This design was run with a modified .lib file in place of the original IHP SG13G2 PDK's. Gate delays, capacitances and power were changed (see the excerpt below), so these are not the results of the original IHP SG13G2. The PDK's .lef, .gds and wire RC files are unchanged.

<file path="config.mk">
export PLATFORM = ihp-sg13g2
export DESIGN_NAME = buttom_conditioner_flat
export DESIGN_NICKNAME = d
export VERILOG_FILES = /design/src/rtl/buttom_conditioner_pkg.sv /design/src/rtl/buttom_conditioner_if.sv /design/src/rtl/buttom_debounce_bit.sv /design/src/rtl/buttom_conditioner.sv /design/src/flat_wrapper.sv
export SDC_FILE = /design/constraint.sdc
export NUM_CORES = 1
export LEC_CHECK = 0
export BUFFER_PORTS_ARGS = -buffer_cell sg13g2_buf_2
export CORE_ASPECT_RATIO = 0.5
export CORE_MARGIN = 20
export CORE_UTILIZATION = 55
export DETAILED_ROUTE_END_ITERATION = 16
export HOLD_SLACK_MARGIN = 0.12
export LIB_FILES = /design/modified/sg13g2_stdcell_typ_1p20V_25C.lib
export PLACE_DENSITY = 0.87
export SETUP_SLACK_MARGIN = 0.05
export SLEW_MARGIN = 10
export SYNTH_ARGS = -nofsm -noshare
export SYNTH_HDL_FRONTEND = slang
export SYNTH_SLANG_ARGS = --single-unit
</file>
<file path="constraint.sdc">
create_clock -name clk -period 15.8 [get_ports clk]
set_input_delay 4.74 -clock clk [delete_from_list [all_inputs] [get_ports clk]]
set_output_delay 4.74 -clock clk [all_outputs]
set_load 0.005 [all_outputs]
</file>
<file path="src/rtl/buttom_conditioner_pkg.sv">
// Shared constants and sizing helpers for the button input conditioner.
package buttom_conditioner_pkg;

  // Board-level bus widths and the default debounce timing (1 ms tick at 50 MHz).
  localparam int CPU_WIDTH       = 16;
  localparam int BUTTOMBUS       = CPU_WIDTH;
  localparam int BUTTOM_TICK_DIV = 50000;
  localparam int BUTTOM_SAMPLES  = 4;

  // Width of the per-bit debounce counter: large enough to hold SAMPLES-1 with headroom.
  function automatic int cnt_width(input int samples);
    return $clog2(samples) + 1;
  endfunction

  // Width of the prescaler; a divide-by-one prescaler still needs one bit.
  function automatic int presc_width(input int div);
    return (div > 1) ? $clog2(div) : 1;
  endfunction

endpackage

</file>
<file path="src/rtl/buttom_conditioner_if.sv">
// Button bus between the raw pins / CPU side (master) and the conditioner (slave).
interface buttom_conditioner_if import buttom_conditioner_pkg::*; #(
  parameter int WIDTH = CPU_WIDTH
) ();
  logic [WIDTH-1:0] buttom_raw;
  logic [WIDTH-1:0] buttom_stable;
  logic [WIDTH-1:0] rise_pending;
  logic [WIDTH-1:0] fall_pending;
  logic [WIDTH-1:0] clr_mask;
  logic             clr;
  logic             irq;

  modport master (
    output buttom_raw, clr, clr_mask,
    input  buttom_stable, rise_pending, fall_pending, irq
  );

  modport slave (
    input  buttom_raw, clr, clr_mask,
    output buttom_stable, rise_pending, fall_pending, irq
  );
endinterface

</file>
<file path="src/rtl/buttom_debounce_bit.sv">
// One input bit: two-flop synchroniser, tick-driven debounce counter,
// stable level flop and sticky rise/fall event flags with clear.
module buttom_debounce_bit import buttom_conditioner_pkg::*; #(
  parameter int SAMPLES = BUTTOM_SAMPLES
) (
  input  logic clk,
  input  logic rst,
  input  logic i_raw,
  input  logic i_tick,
  input  logic i_clr_bit,
  output logic o_stable,
  output logic o_rise_pending,
  output logic o_fall_pending
);
  localparam int CW = cnt_width(SAMPLES);
  localparam logic [CW-1:0] CNT_LAST = CW'(SAMPLES - 1);

  logic          r_meta;
  logic          r_sync;
  logic          r_stable;
  logic          r_rise;
  logic          r_fall;
  logic [CW-1:0] r_cnt;

  logic          w_differ;
  logic          w_accept;
  logic          w_set_rise;
  logic          w_set_fall;
  logic          w_stable_nxt;
  logic          w_rise_nxt;
  logic          w_fall_nxt;
  logic [CW-1:0] w_cnt_nxt;

  // Debounce decision and event flag next-state; a set beats a same-edge clear.
  always_comb begin
    w_cnt_nxt    = r_cnt;
    w_stable_nxt = r_stable;
    w_differ     = (r_sync != r_stable);
    w_accept     = i_tick && w_differ && (r_cnt == CNT_LAST);
    if (!i_tick) begin
      w_cnt_nxt = r_cnt;
    end else if (!w_differ) begin
      w_cnt_nxt = '0;
    end else if (r_cnt == CNT_LAST) begin
      w_cnt_nxt    = '0;
      w_stable_nxt = r_sync;
    end else begin
      w_cnt_nxt = r_cnt + CW'(1);
    end
    w_set_rise = w_accept & r_sync;
    w_set_fall = w_accept & ~r_sync;
    if (w_set_rise) begin
      w_rise_nxt = 1'b1;
    end else if (i_clr_bit) begin
      w_rise_nxt = 1'b0;
    end else begin
      w_rise_nxt = r_rise;
    end
    if (w_set_fall) begin
      w_fall_nxt = 1'b1;
    end else if (i_clr_bit) begin
      w_fall_nxt = 1'b0;
    end else begin
      w_fall_nxt = r_fall;
    end
  end

  // Synchroniser, counter, stable level and pending flags; reset drops any partial count.
  always_ff @(posedge clk or posedge rst) begin
    if (rst) begin
      r_meta   <= 1'b0;
      r_sync   <= 1'b0;
      r_stable <= 1'b0;
      r_rise   <= 1'b0;
      r_fall   <= 1'b0;
      r_cnt    <= '0;
    end else begin
      r_meta   <= i_raw;
      r_sync   <= r_meta;
      r_stable <= w_stable_nxt;
      r_rise   <= w_rise_nxt;
      r_fall   <= w_fall_nxt;
      r_cnt    <= w_cnt_nxt;
    end
  end

  assign o_stable       = r_stable;
  assign o_rise_pending = r_rise;
  assign o_fall_pending = r_fall;
endmodule

</file>
<file path="src/rtl/buttom_conditioner.sv">
// Button input conditioner: shared debounce tick prescaler, WIDTH debounced
// bits with sticky edge flags, and a registered summary interrupt.
module buttom_conditioner import buttom_conditioner_pkg::*; #(
  parameter int WIDTH    = BUTTOMBUS,
  parameter int TICK_DIV = BUTTOM_TICK_DIV,
  parameter int SAMPLES  = BUTTOM_SAMPLES
) (
  input  logic clk,
  input  logic rst,
  buttom_conditioner_if.slave bus
);
  localparam int PW = presc_width(TICK_DIV);
  localparam logic [PW-1:0] PRESC_LAST = PW'(TICK_DIV - 1);

  logic [PW-1:0]    r_presc;
  logic [PW-1:0]    w_presc_nxt;
  logic             w_tick;
  logic             r_irq;
  logic [WIDTH-1:0] w_stable;
  logic [WIDTH-1:0] w_rise;
  logic [WIDTH-1:0] w_fall;

  // Prescaler wrap: the tick fires on the last count; divide-by-one ticks every cycle.
  always_comb begin
    w_tick = (r_presc == PRESC_LAST);
    if (w_tick) begin
      w_presc_nxt = '0;
    end else begin
      w_presc_nxt = r_presc + PW'(1);
    end
  end

  // Prescaler register.
  always_ff @(posedge clk or posedge rst) begin
    if (rst) begin
      r_presc <= '0;
    end else begin
      r_presc <= w_presc_nxt;
    end
  end

  for (genvar g = 0; g < WIDTH; g++) begin : g_bit
    buttom_debounce_bit #(
      .SAMPLES(SAMPLES)
    ) u_bit (
      .clk            (clk),
      .rst            (rst),
      .i_raw          (bus.buttom_raw[g]),
      .i_tick         (w_tick),
      .i_clr_bit      (bus.clr & bus.clr_mask[g]),
      .o_stable       (w_stable[g]),
      .o_rise_pending (w_rise[g]),
      .o_fall_pending (w_fall[g])
    );
  end

  // Summary interrupt trails the pending flags by one cycle in both directions.
  always_ff @(posedge clk or posedge rst) begin
    if (rst) begin
      r_irq <= 1'b0;
    end else begin
      r_irq <= |(w_rise | w_fall);
    end
  end

  assign bus.buttom_stable = w_stable;
  assign bus.rise_pending  = w_rise;
  assign bus.fall_pending  = w_fall;
  assign bus.irq           = r_irq;
endmodule

</file>
<file path="src/flat_wrapper.sv">
// flat-port wrapper written by rule: the top's interface ports become plain ports
module buttom_conditioner_flat import buttom_conditioner_pkg::*;
#(
  parameter int WIDTH    = BUTTOMBUS,
  parameter int TICK_DIV = BUTTOM_TICK_DIV,
  parameter int SAMPLES  = BUTTOM_SAMPLES
)
  (clk, rst, bus_buttom_raw, bus_clr, bus_clr_mask, bus_buttom_stable, bus_rise_pending, bus_fall_pending, bus_irq);
  buttom_conditioner_if #(.WIDTH(WIDTH)) bus_i ();
  input  logic clk;
  input  logic rst;
  input wire logic [$bits(bus_i.buttom_raw)-1:0] bus_buttom_raw;
  input wire logic [$bits(bus_i.clr)-1:0] bus_clr;
  input wire logic [$bits(bus_i.clr_mask)-1:0] bus_clr_mask;
  output wire logic [$bits(bus_i.buttom_stable)-1:0] bus_buttom_stable;
  output wire logic [$bits(bus_i.rise_pending)-1:0] bus_rise_pending;
  output wire logic [$bits(bus_i.fall_pending)-1:0] bus_fall_pending;
  output wire logic [$bits(bus_i.irq)-1:0] bus_irq;
  assign bus_i.buttom_raw = bus_buttom_raw;
  assign bus_i.clr = bus_clr;
  assign bus_i.clr_mask = bus_clr_mask;
  assign bus_buttom_stable = bus_i.buttom_stable;
  assign bus_rise_pending = bus_i.rise_pending;
  assign bus_fall_pending = bus_i.fall_pending;
  assign bus_irq = bus_i.irq;
  buttom_conditioner #(.WIDTH(WIDTH), .TICK_DIV(TICK_DIV), .SAMPLES(SAMPLES)) u_core (.clk(clk), .rst(rst), .bus(bus_i));
endmodule
</file>
<file path="ihp-sg13g2_excerpts/config.mk">
# Some lines of ihp-sg13g2/config.mk
# A value set with ?= is a default, which the design's own settings replace.
export DONT_USE_CELLS += \
sg13g2_lgcp_1 \
sg13g2_sighold \
sg13g2_slgcp_1 \
sg13g2_dfrbp_2
export MIN_ROUTING_LAYER    ?= Metal2
export MAX_ROUTING_LAYER    ?= Metal5
</file>
<file path="ihp-sg13g2_excerpts/tech.lef">
# Some lines of ihp-sg13g2/lef/sg13g2_tech.lef
LAYER Metal1
  TYPE ROUTING ;
  DIRECTION HORIZONTAL ;
  PITCH 0.42 ;
  WIDTH 0.16 ;
END Metal1
LAYER Metal2
  TYPE ROUTING ;
  DIRECTION VERTICAL ;
  PITCH 0.48 ;
  WIDTH 0.20 ;
END Metal2
LAYER Metal3
  TYPE ROUTING ;
  DIRECTION HORIZONTAL ;
  PITCH 0.42 ;
  WIDTH 0.20 ;
END Metal3
LAYER Metal4
  TYPE ROUTING ;
  DIRECTION VERTICAL ;
  PITCH 0.48 ;
  WIDTH 0.20 ;
END Metal4
LAYER Metal5
  TYPE ROUTING ;
  DIRECTION HORIZONTAL ;
  PITCH 0.42 ;
  WIDTH 0.20 ;
END Metal5
# Some lines of ihp-sg13g2/lef/sg13g2_stdcell.lef
SITE CoreSite
  CLASS CORE ;
  SIZE 0.48 BY 3.78 ;
END CoreSite
</file>
<file path="ihp-sg13g2_excerpts/setRC.tcl">
# Some lines of ihp-sg13g2/setRC.tcl
# Resistance in kohm and capacitance in pF, per um of wire. Final timing uses extracted values instead.
set_layer_rc -layer Metal2 -resistance 2.53519E-03 -capacitance 1.69121E-04
set_layer_rc -layer Metal3 -resistance 1.54329E-03 -capacitance 1.82832E-04
set_layer_rc -layer Metal4 -resistance 6.31424E-04 -capacitance 1.66454E-04
set_layer_rc -layer Metal5 -resistance 6.84051E-04 -capacitance 8.57431E-05
set_wire_rc -signal -resistance 2.07259E-03 -capacitance 1.73072E-04
set_wire_rc -clock -resistance 2.48603E-03 -capacitance 1.44812E-04
</file>
<file path="ihp-sg13g2_excerpts/modified/cells.lib">
/* modified .lib (not the original values) */
/* An excerpt, not the whole library; the values are the modified ones that the flow read. Cells:
   for some kinds of gate, the type with the most total area after synthesis of run 1. Some cells of
   the worst setup path after synthesis of run 1 are included. Delay tables are given for some arcs
   of that path, cut to the rows and columns near its slews and loads. Where several tables fit an
   arc's edges, the slowest sets its delay; tables that set no delay on this path are left out. The
   other tables are samples, cut to their first index points. Other cells, attributes and tables are
   omitted. */
/* /design/modified/sg13g2_stdcell_typ_1p20V_25C.lib (modified) */
library (sg13g2_stdcell_typ_1p20V_25C) {
  delay_model : table_lookup;
  capacitive_load_unit (1,pf);
  leakage_power_unit : "1pW";
  time_unit : "1ns";
  voltage_unit : "1V";
  input_threshold_pct_fall : 50;
  input_threshold_pct_rise : 50;
  nom_voltage : 1.2;
  output_threshold_pct_fall : 50;
  output_threshold_pct_rise : 50;
  slew_lower_threshold_pct_fall : 20;
  slew_lower_threshold_pct_rise : 20;
  slew_upper_threshold_pct_fall : 80;
  slew_upper_threshold_pct_rise : 80;
  power_lut_template (POWER_7x7ds1) {
    variable_1 : input_transition_time;
    variable_2 : total_output_net_capacitance;
  }
  lu_table_template (TIMING_DELAY_7x7ds1) {
    variable_1 : input_net_transition;
    variable_2 : total_output_net_capacitance;
  }
  power_lut_template (passive_POWER_7x1ds1) {
    variable_1 : input_transition_time;
  }
  cell (sg13g2_a21oi_1) {
    area : 9.072;
    cell_leakage_power : 169.426;
    pin (Y) {
      direction : "output";
      function : "!((A1*A2)+B1)";
      timing () {
        related_pin : "A1";
        timing_sense : negative_unate;
        timing_type : combinational;
        cell_rise (TIMING_DELAY_7x7ds1) {
          index_1 ("0.0186, 0.0966");
          index_2 ("0.001, 0.0234, 0.039");
          values ( \
            "0.0600451, 0.22874, 0.343982", \
            "0.0929892, 0.270287, 0.386072" \
          );
        }
      }
    }
    pin (A1) {
      direction : "input";
      capacitance : 0.00325503;
    }
    pin (A2) {
      direction : "input";
      capacitance : 0.00329345;
    }
    pin (B1) {
      direction : "input";
      capacitance : 0.00310855;
    }
  }
  cell (sg13g2_and4_1) {
    area : 14.5152;
    cell_leakage_power : 255.207;
    pin (X) {
      direction : "output";
      function : "(A*B*C*D)";
      timing () {
        related_pin : "A";
        timing_sense : positive_unate;
        timing_type : combinational;
        cell_rise (TIMING_DELAY_7x7ds1) {
          index_1 ("0.0186, 0.0966");
          index_2 ("0.001, 0.0234");
          values ( \
            "0.141091, 0.243846", \
            "0.178386, 0.281992" \
          );
        }
      }
    }
    pin (A) {
      direction : "input";
      capacitance : 0.00319919;
    }
    pin (B) {
      direction : "input";
      capacitance : 0.00336932;
    }
    pin (C) {
      direction : "input";
      capacitance : 0.00336311;
    }
    pin (D) {
      direction : "input";
      capacitance : 0.00337385;
    }
  }
  cell (sg13g2_buf_1) {
    area : 7.2576;
    cell_leakage_power : 102.595;
    pin (X) {
      direction : "output";
      function : "A";
      timing () {
        related_pin : "A";
        timing_sense : positive_unate;
        timing_type : combinational;
        cell_rise (TIMING_DELAY_7x7ds1) {
          index_1 ("0.0186, 0.0966, 0.174, 0.3294, 0.6408");
          index_2 ("0.001, 0.0234, 0.039, 0.0648");
          values ( \
            "0.0859826, 0.199495, 0.274881, 0.399317", \
            "0.143546, 0.258164, 0.333674, 0.457914", \
            "0.179553, 0.295448, 0.370813, 0.495263", \
            "0.229931, 0.350678, 0.425902, 0.549789", \
            "0.297657, 0.430784, 0.505362, 0.629092" \
          );
        }
      }
    }
    pin (A) {
      direction : "input";
      capacitance : 0.00282924;
    }
  }
  cell (sg13g2_dfrbpq_1) {
    area : 48.9888;
    cell_leakage_power : 479.885;
    pin (Q) {
      direction : "output";
      function : "IQ";
      timing () {
        related_pin : "CLK";
        timing_sense : non_unate;
        timing_type : rising_edge;
        cell_rise (TIMING_DELAY_7x7ds1) {
          index_1 ("0.0186, 0.0966, 0.174");
          index_2 ("0.001, 0.0234, 0.039");
          values ( \
            "0.279798, 0.396585, 0.474121", \
            "0.347051, 0.464867, 0.54261", \
            "0.392998, 0.510598, 0.588321" \
          );
        }
      }
    }
    pin (CLK) {
      direction : "input";
      capacitance : 0.00307434;
      internal_power () {
        rise_power (passive_POWER_7x1ds1) {
          index_1 ("0.0186, 0.0966, 0.174");
          values ( \
            "0.012041, 0.0116199, 0.0116487" \
          );
        }
      }
    }
    pin (D) {
      direction : "input";
      capacitance : 0.00157578;
    }
    pin (RESET_B) {
      direction : "input";
      capacitance : 0.00564619;
    }
    ff (IQ,IQN) {
      clear : "RESET_B'";
      clocked_on : "CLK";
      next_state : "D";
    }
  }
  cell (sg13g2_inv_1) {
    area : 5.4432;
    cell_leakage_power : 85.0543;
    pin (Y) {
      direction : "output";
      function : "!(A)";
      timing () {
        related_pin : "A";
        timing_sense : negative_unate;
        timing_type : combinational;
        cell_rise (TIMING_DELAY_7x7ds1) {
          index_1 ("0.0186, 0.0966, 0.174");
          index_2 ("0.001, 0.0234");
          values ( \
            "0.0296132, 0.122252", \
            "0.0573601, 0.183426", \
            "0.0712214, 0.231883" \
          );
        }
      }
    }
    pin (A) {
      direction : "input";
      capacitance : 0.00326889;
    }
  }
  cell (sg13g2_mux2_1) {
    area : 18.144;
    cell_leakage_power : 219.242;
    pin (X) {
      direction : "output";
      function : "(!S*A0)+(S*A1)";
      timing () {
        related_pin : "A0";
        timing_sense : positive_unate;
        timing_type : combinational;
        cell_rise (TIMING_DELAY_7x7ds1) {
          index_1 ("0.0186, 0.0966");
          index_2 ("0.001, 0.0234, 0.039");
          values ( \
            "0.0832059, 0.157582, 0.204333", \
            "0.120608, 0.195335, 0.242187" \
          );
        }
      }
      internal_power () {
        related_pin : "S";
        rise_power (POWER_7x7ds1) {
          index_1 ("0.0186, 0.0966");
          index_2 ("0.001, 0.0234");
          values ( \
            "0.0138875, 0.0144698", \
            "0.0137477, 0.0143005" \
          );
        }
      }
    }
    pin (A0) {
      direction : "input";
      capacitance : 0.0035313;
    }
    pin (A1) {
      direction : "input";
      capacitance : 0.00366345;
    }
    pin (S) {
      direction : "input";
      capacitance : 0.00641389;
    }
  }
  cell (sg13g2_nand2_1) {
    area : 7.2576;
    cell_leakage_power : 84.4954;
    pin (Y) {
      direction : "output";
      function : "!(A*B)";
      timing () {
        related_pin : "A";
        timing_sense : negative_unate;
        timing_type : combinational;
        cell_fall (TIMING_DELAY_7x7ds1) {
          index_1 ("0.174, 0.3294, 0.6408");
          index_2 ("0.001, 0.0234");
          values ( \
            "0.105894, 0.323929", \
            "0.134168, 0.41402", \
            "0.174263, 0.546957" \
          );
        }
      }
      timing () {
        related_pin : "B";
        timing_sense : negative_unate;
        timing_type : combinational;
        cell_rise (TIMING_DELAY_7x7ds1) {
          index_1 ("0.0186, 0.0966, 0.174");
          index_2 ("0.001, 0.0234, 0.039");
          values ( \
            "0.0426314, 0.145282, 0.214993", \
            "0.0841009, 0.214892, 0.286601", \
            "0.10616, 0.270641, 0.350099" \
          );
        }
      }
      internal_power () {
        related_pin : "B";
        rise_power (POWER_7x7ds1) {
          index_1 ("0.0186, 0.0966");
          index_2 ("0.001, 0.0234, 0.039");
          values ( \
            "0.00349103, 0.00375508, 0.00371091", \
            "0.00321801, 0.00351145, 0.00352075" \
          );
        }
      }
    }
    pin (A) {
      direction : "input";
      capacitance : 0.00331882;
    }
    pin (B) {
      direction : "input";
      capacitance : 0.00342484;
    }
  }
  cell (sg13g2_nor2b_1) {
    area : 9.072;
    cell_leakage_power : 161.52;
    pin (Y) {
      direction : "output";
      function : "!(A+!B_N)";
      timing () {
        related_pin : "A";
        timing_sense : negative_unate;
        timing_type : combinational;
        cell_rise (TIMING_DELAY_7x7ds1) {
          index_1 ("0.0186, 0.0966");
          index_2 ("0.001, 0.0234");
          values ( \
            "0.0656989, 0.312644", \
            "0.108353, 0.37825" \
          );
        }
      }
    }
    pin (A) {
      direction : "input";
      capacitance : 0.00418058;
    }
    pin (B_N) {
      direction : "input";
      capacitance : 0.00324028;
    }
  }
  cell (sg13g2_o21ai_1) {
    area : 9.072;
    cell_leakage_power : 103.845;
    pin (Y) {
      direction : "output";
      function : "!((A1+A2)*B1)";
      timing () {
        related_pin : "B1";
        timing_sense : negative_unate;
        timing_type : combinational;
        when : "(!A1 * A2)";
        cell_fall (TIMING_DELAY_7x7ds1) {
          index_1 ("0.0186, 0.0966");
          index_2 ("0.001, 0.0234, 0.039");
          values ( \
            "0.0360284, 0.147997, 0.223828", \
            "0.0605561, 0.194588, 0.27156" \
          );
        }
      }
    }
    pin (A1) {
      direction : "input";
      capacitance : 0.00502361;
    }
    pin (A2) {
      direction : "input";
      capacitance : 0.00497749;
    }
    pin (B1) {
      direction : "input";
      capacitance : 0.00478235;
    }
  }
  cell (sg13g2_or2_1) {
    area : 9.072;
    cell_leakage_power : 150.512;
    pin (X) {
      direction : "output";
      function : "(A+B)";
      timing () {
        related_pin : "A";
        timing_sense : positive_unate;
        timing_type : combinational;
        cell_rise (TIMING_DELAY_7x7ds1) {
          index_1 ("0.0186, 0.0966, 0.174");
          index_2 ("0.001, 0.0234, 0.039");
          values ( \
            "0.0839864, 0.182288, 0.247003", \
            "0.13936, 0.238442, 0.303236", \
            "0.175071, 0.275447, 0.34018" \
          );
        }
      }
    }
    pin (A) {
      direction : "input";
      capacitance : 0.003555;
    }
    pin (B) {
      direction : "input";
      capacitance : 0.00330785;
    }
  }
  cell (sg13g2_xor2_1) {
    area : 14.5152;
    cell_leakage_power : 251.351;
    pin (X) {
      direction : "output";
      function : "(A^B)";
      timing () {
        related_pin : "A";
        timing_sense : non_unate;
        timing_type : combinational;
        cell_rise (TIMING_DELAY_7x7ds1) {
          index_1 ("0.0186, 0.0966");
          index_2 ("0.001, 0.0234, 0.039");
          values ( \
            "0.0957237, 0.310787, 0.458084", \
            "0.142364, 0.36474, 0.512516" \
          );
        }
      }
    }
    pin (A) {
      direction : "input";
      capacitance : 0.00637725;
    }
    pin (B) {
      direction : "input";
      capacitance : 0.00570053;
    }
  }
}
</file>
(results with the modified .lib)
# Cells and area after synthesis of run 1, for the excerpt's cell types
# synth_cells_by_type
cell,count,area_um2
dfrbpq_1,145,7103.4
nand2_1,83,602.4
mux2_1,33,598.8
o21ai_1,51,462.7
buf_1,59,428.2
nor2b_1,36,326.6
xor2_1,19,275.8
inv_1,36,196.0
a21oi_1,19,172.4
and4_1,3,43.5
or2_1,3,27.2
types not in the excerpt (16),153,1623.9
total,640,11860.7

# Slew, load and delay along the worst setup path after synthesis of run 1
# No wires, ideal clock.
# synth_path_start
path_kind,input to register
port_arrival_ns,4.7400
# synth_path_arcs
cell,arc,edge_in_out,in_slew_ns,load_pF,arc_delay_ns
buf_1,A to X,rise to rise,0.0000,0.0231,0.1838
buf_1,A to X,rise to rise,0.1768,0.0337,0.3460
nand2_1,A to Y,rise to fall,0.2524,0.0066,0.1822
nand2_1,B to Y,fall to rise,0.1410,0.0049,0.1230
o21ai_1,B1 to Y,rise to fall,0.0907,0.0016,0.0622
# synth_capture
t_arrival_ns,5.6373
required_ns,15.5635
path_slack_ns,9.9262

(results with the modified .lib)
==> flow_summary.toml, run 1 <==
[routing]
drt-metal2-wl_um = 12600
num_vias = 4845
wire_per_inst_um = 28.6
drtIter0Drc = 228
dr.max_layer_used = "Metal5"
drt-total-wl_um = 21800
drc = 0
first_pass_iters = 4
vias_per_cell = 6.37
metal4_length_um = 631
wl_metal3_um = 8530
final_antenna_net_count = 0

[finish]
area_growth_pct = 17.1
final_common_cell = "dfrbpq_1"
antenna_cells = 0
mostFrequentLayoutCells = "dfrbpq_1 (145), nand2_1 (83), buf_2 (83)"
drive_gt1_share_pct = 17.7
nets = 783
postLayoutCellArea_um2 = 13900

[synth]
synth_xor_area_share_pct = 3.43
yosysWarningCount = 1
postSynthCellCount = 640
synth_nets = 675
syn-mean-instance-area_um2 = 18.5
synth_comb_area_leader = "simple AND/OR/NAND/NOR gates"
synthMuxAreaShare_pct = 5.05
synth_compound_area_share_pct = 5.35
syn_area_um2 = 11900
ys_seq_area_share_pct = 59.9
synth-simple-area-share_pct = 19.2
synth_seq_cells = 145
synth_cell_types = 27

[global_routing]
grt_first_pass_wirelength_um = 33800
antenna_found_initial = 0
grt_pass1_vias = 4893
grt.total_usage_pct = 8.20
grt_max_degree = 17
grt_overflow = 0

[critical_path]
critPathCaptureType = "async pin"
crit_arrival_ps = 7230
worstSetupPathType = "in2async"
path_max_fanout = 8
required_ps = 16150
critPathLaunchType = "primary input"

[cts]
cts-hold-fix-buffers = 0
ctsHtreeMaxLevel = 5
cts_setup_buffers = 0
clkSinkCount = 145
cts_tree = "done"
clock-root-buffer = "buf_8"
cts_buffers = 49
ctsResizeCount = 0
clkLatencyLatePin_ps = 780
ctsLongestPathBuffers = 3
cts.reportedPaths.clkPinSlew_ps = 50

[power_and_ir_drop]
internal_power_w = 0.000881
sw_frac_of_total_pct = 15.5
total_power_w = 0.00104
combPwrFrac_pct = 1.7
peakVddDrop_mv = 0.603
power_switching_w = 0.000161
power_frac_seq_pct = 51.8
power.share.clock_pct = 46.5
p_per_area_nw_per_um2 = 75.0
cellLeakagePower_nw = 449

[die]
core_um2 = 20400
pin_count = 84
die_h_um = 144
taps = 0
dieArea_um2 = 35600
initial_utilization_pct = 58.2
num_rows = 26
die_x_um = 248

[status]
violations = "max-fanout violations"
outcome = "finished with violations"

[sta]
slew_headroom_pct = 70.1
drv_fanout = 1
grt_setup_unrepaired = "false"
maxSlewViolCount = 0
fmax_mhz = 145
fin_crit_sh_pct = 43.6
setup_viol = 0
worst_slew_pin_slew_ps = 750
clock-skew-final_ps = 22.1
fin_crit_ps = 6880
hold_viol_final = 0
fin_setup_tns_ps = 0

[placed_design]
placedInstanceArea_um2 = 12300
place.gp.congestion = 0.466
port-buffer-count = 83
hpwl_um = 15400

[flow_run]
drv_cap = 0

[min_path]
hold_class = "reg2reg"
worst paths after layout:
check,to,startpoint,cells after the start,slack (ps)
max,u_core.g_bit[7].u_bit.o_fall_pending$_DFFE_PP0P_,rst,7,8920
min,u_core.g_bit[8].u_bit.r_sync$_DFF_PP0_,u_core.g_bit[8].u_bit.r_meta$_DFF_PP0_,0,350
max reg2reg,u_core.g_bit[11].u_bit.r_cnt[2]$_DFFE_PP0P_,u_core.r_presc[8]$_DFF_PP0_,6,12550
min reg2reg,u_core.g_bit[8].u_bit.r_sync$_DFF_PP0_,u_core.g_bit[8].u_bit.r_meta$_DFF_PP0_,0,350
max in group clk,bus_buttom_stable[9],u_core.g_bit[9].u_bit.o_stable$_DFFE_PP0P_,1,9590
min in group asynchronous,u_core.g_bit[10].u_bit.r_meta$_DFF_PP0_,rst,2,4420
stage by stage:
step	setup slack, ps	util (%)	instances	hold WS (ps)
floorplan	6250	-	640	337
global placement	8230	60.4	697	339
detailed placement	8110	60.4	697	338
CTS	8850	68.2	761	357
global route	8720	68.2	761	362
finish	8920	68.2	761	355
synthesized netlist by cell type:
master    count  area share [%]
nand2_1      83             5.1
inv_8         1            0.15
or2_1         3            0.23
nand2b_1     33             2.5
xnor2_1       9             1.1
inv_1        36             1.7
and3_1        3            0.32
and2_1        1           0.076
buf_1        59             3.6
xor2_1       19             2.3
nand4_1      38             3.5
o21ai_1      51             3.9
nor4_2        1            0.18
buf_2         2            0.15
dfrbpq_1    145              60
nor2_1       21             1.3
a21oi_1      19             1.5
buf_8         6             1.2
or3_1         2            0.21
inv_4         1           0.092
mux2_1       33             5.0
and4_1        3            0.37
nor2b_1      36             2.8
buf_4         2            0.24
nor4_1        9            0.83
nand3_1       7            0.54
nor3_1       17             1.3
state kept, by name, indices dropped and copies added (netlist names):
register	cells
u_core.g_bit.u_bit.r_cnt	48
u_core.g_bit.u_bit.r_sync	16
u_core.bus.irq	1
u_core.r_presc	16
u_core.g_bit.u_bit.r_meta	16
u_core.g_bit.u_bit.o_fall_pending	16
u_core.g_bit.u_bit.o_stable	16
u_core.g_bit.u_bit.o_rise_pending	16
power by group through the flow:
stage,logic [W],registers [W],clock network [W]
global route,0.0000192,0.000540,0.000502
CTS,0.0000179,0.000540,0.000486
detailed placement,0.0000176,0.000548,0
global placement,0.0000169,0.000548,0
floorplan,0.0000109,0.000554,0
finish,0.0000178,0.000540,0.000484
final cells by class:
cell class / instances / area (um2)
clock buffers: 49 / 1500
clock inverters: 15 / 81.6
fillers: 848 / 6480
inverters: 38 / 225
multi-input cells: 388 / 3920
flip-flops and latches: 145 / 7100
repair buffers: 126 / 1070
worst max-delay path: stages:
cell and delay, ps:
buf_2 100, inv_1 120, buf_1 430, buf_1 450
buf_1 450, buf_1 440, buf_1 500
logic make-up after synthesis:
group	Yosys count
simple gates	257
mux	33
flops	145
xor+xnor	28
compound gates	70
buf+inv	107
metal layers:
metal / up-vias / GRT usage [%]
Metal1: 2449 / -
Metal2: 2248 / 22.6
Metal4: 4 / 0.0129
Metal5: - / 0
Metal3: 144 / 11.7
No activity file was read; power rests on OpenSTA's default activity.
==> run 2: changes to the inputs <==
==> constraint.sdc (replaced) <==
create_clock -name clk -period 6.5 [get_ports clk]
set_input_delay 1.95 -clock clk [delete_from_list [all_inputs] [get_ports clk]]
set_output_delay 1.95 -clock clk [all_outputs]
set_load 0.005 [all_outputs]
(results with the modified .lib)
==> run 2 against run 1 <==
  * The run still ends with max-fanout violations unresolved
  * Routed wire length increased by 2.1%
  * Worst setup slack got worse by 5900 ps
  * Largest power group unchanged
  * Clock skew decreased by 12 ps
  * First-iteration DRC count increased by 50%
  * Via count increased by 0.99%
  * Clock power increased by 140%
  * Global-route usage increased by 0.15 points
  * Total power increased by 140%
  * Critical path type is now reg2out
  * Register-to-register slack got worse by 9100 ps
==> flow_summary.toml, run 2 (synthesized netlist as in run 1, its figures left out) <==
[sta]
slew_headroom_pct = 65.7
grt_setup_unrepaired = "false"
setup_viol = 0
hold_viol_final = 0
drv_fanout = 1
fmax_mhz = 288
worst_slew_pin_slew_ps = 860
maxSlewViolCount = 0
clock-skew-final_ps = 10.5
fin_setup_tns_ps = 0
fin_crit_ps = 3470
fin_crit_sh_pct = 53.4

[power_and_ir_drop]
combPwrFrac_pct = 1.7
power.share.clock_pct = 46.5
peakVddDrop_mv = 1.69
power_switching_w = 0.000393
total_power_w = 0.00254
power_frac_seq_pct = 51.8
p_per_area_nw_per_um2 = 182
internal_power_w = 0.00214
cellLeakagePower_nw = 457
sw_frac_of_total_pct = 15.5

[cts]
ctsLongestPathBuffers = 3
clkLatencyLatePin_ps = 780
cts_setup_buffers = 0
cts.reportedPaths.clkPinSlew_ps = 50
clkSinkCount = 145
ctsHtreeMaxLevel = 5
cts-hold-fix-buffers = 0
cts_buffers = 49
cts_tree = "done"
ctsResizeCount = 0
clock-root-buffer = "buf_8"

[finish]
largest_reg_flops = 48
area_growth_pct = 17.3
drive_gt1_share_pct = 17.8
ff_latch_area_um2 = 7100
antenna_cells = 0
final_common_cell = "dfrbpq_1"
fin_cells = 763
max_flop_register = "u_core.g_bit.u_bit.r_cnt"
mostFrequentLayoutCells = "dfrbpq_1 (145), nand2_1 (83), buf_2 (83)"
nets = 785
postLayoutCellArea_um2 = 13900
n_fill_cell = 800
multi_input_area_um2 = 3920

[critical_path]
worstSetupPathType = "reg2out"
slowest_delay_ps = 480
regToRegSetupSlack_ps = 3480
crit_path_start = "u_core.g_bit[8].u_bit.o_stable$_DFFE_PP0P_"
critPathSlowestCell = "dfrbpq_1"
crit_chain = "buf_2"
critPathLaunchType = "flip-flop"
reg2reg_to = "u_core.g_bit[12].u_bit.r_cnt[1]$_DFFE_PP0P_"
critPathCaptureType = "output port"
crit_arrival_ps = 1520
crit_family = "flip-flops"
worstReg2RegStart = "u_core.r_presc[8]$_DFF_PP0_"
cp_num_buf_inv = 1
required_ps = 4550
r2r_cells = 5
path_max_fanout = 5

[routing]
num_vias = 4893
first_pass_iters = 5
vias_per_cell = 6.41
drtIter0Drc = 343
wire_per_inst_um = 29.2
final_antenna_net_count = 0
drt-total-wl_um = 22200
drc = 0

[die]
initial_utilization_pct = 58.2
num_rows = 26
core_um2 = 20400
dieArea_um2 = 35600
taps = 0
die_x_um = 248
die_h_um = 144
pin_count = 84

[min_path]
hold_class = "reg2reg"
holdPathStages = 0
hp-start = "u_core.g_bit[4].u_bit.r_meta$_DFF_PP0_"
hold_end = "u_core.g_bit[4].u_bit.r_sync$_DFF_PP0_"

[global_routing]
grt_max_degree = 17
grt_pass1_vias = 4928
antenna_found_initial = 0
grt.total_usage_pct = 8.35
grt_overflow = 0
grt_first_pass_wirelength_um = 34200

[placed_design]
port-buffer-count = 83
placedInstanceArea_um2 = 12300
placed_cells = 699
place.gp.congestion = 0.461
hpwl_um = 15300

[status]
outcome = "finished with violations"
violations = "max-fanout violations"

[flow_run]
drv_cap = 0
-- run 2: cell types whose count changed in the layout (fill, tap and decap cells not counted) --
| cell | delta |
|---|---|
| inv_1 | -1 |
| buf_1 | +2 |
| inv_2 | +1 |
-- run 2: how the worst max path moves through the flow --
| stage | to | slack [ps] | cells past startpoint |
|---|---|---|---|
| 2_1_floorplan | u_core.bus.irq$_DFF_PP0_ | 1910 | 1 |
| 3_3_place_gp | u_core.bus.irq$_DFF_PP0_ | 2610 | 5 |
| 3_5_place_dp | u_core.g_bit[15].u_bit.r_cnt[2]$_DFFE_PP0P_ | 2560 | 5 |
| 4_1_cts | bus_buttom_stable[8] | 3000 | 1 |
| 5_1_grt | bus_buttom_stable[1] | 2910 | 1 |
| 6_report | bus_buttom_stable[8] | 3030 | 1 |
-- run 2: layout make-up --
| type | instances | share of cell area, % |
|---|---|---|
| inverters | 38 | 1.63 |
| clock inverters | 15 | 0.587 |
| repair buffers | 128 | 7.76 |
| flip-flops and latches | 145 | 51.1 |
| clock buffers | 49 | 10.8 |
| multi-input cells | 388 | 28.1 |
-- run 2: per-stage QoR --
| stage | worst slack [ps] | hold WS, ps | utilization, % |
|---|---|---|---|
| floorplan | 1910 | 337 | - |
| global placement | 2610 | 337 | 60.5 |
| detailed placement | 2560 | 338 | 60.5 |
| CTS | 3000 | 360 | 68.3 |
| global route | 2910 | 345 | 68.3 |
| finish | 3030 | 361 | 68.3 |
-- run 2: power by group through the flow --
stage | Combinational, W | Clock [W] | Sequential, W
2_1_floorplan | 0.0000265 | 0 | 0.00134
3_3_place_gp | 0.0000416 | 0 | 0.00133
3_5_place_dp | 0.0000432 | 0 | 0.00133
4_1_cts | 0.0000443 | 0.00118 | 0.00131
5_1_grt | 0.0000477 | 0.00122 | 0.00131
6_report | 0.0000441 | 0.00118 | 0.00131
-- run 2: routing by layer --
layer	track usage (%)	routed length (um)	vias to the layer above
Metal1	-	-	2450
Metal2	22.7	12300	2268
Metal3	11.9	8850	169
Metal4	0.245	1030	6
Metal5	0	62	-
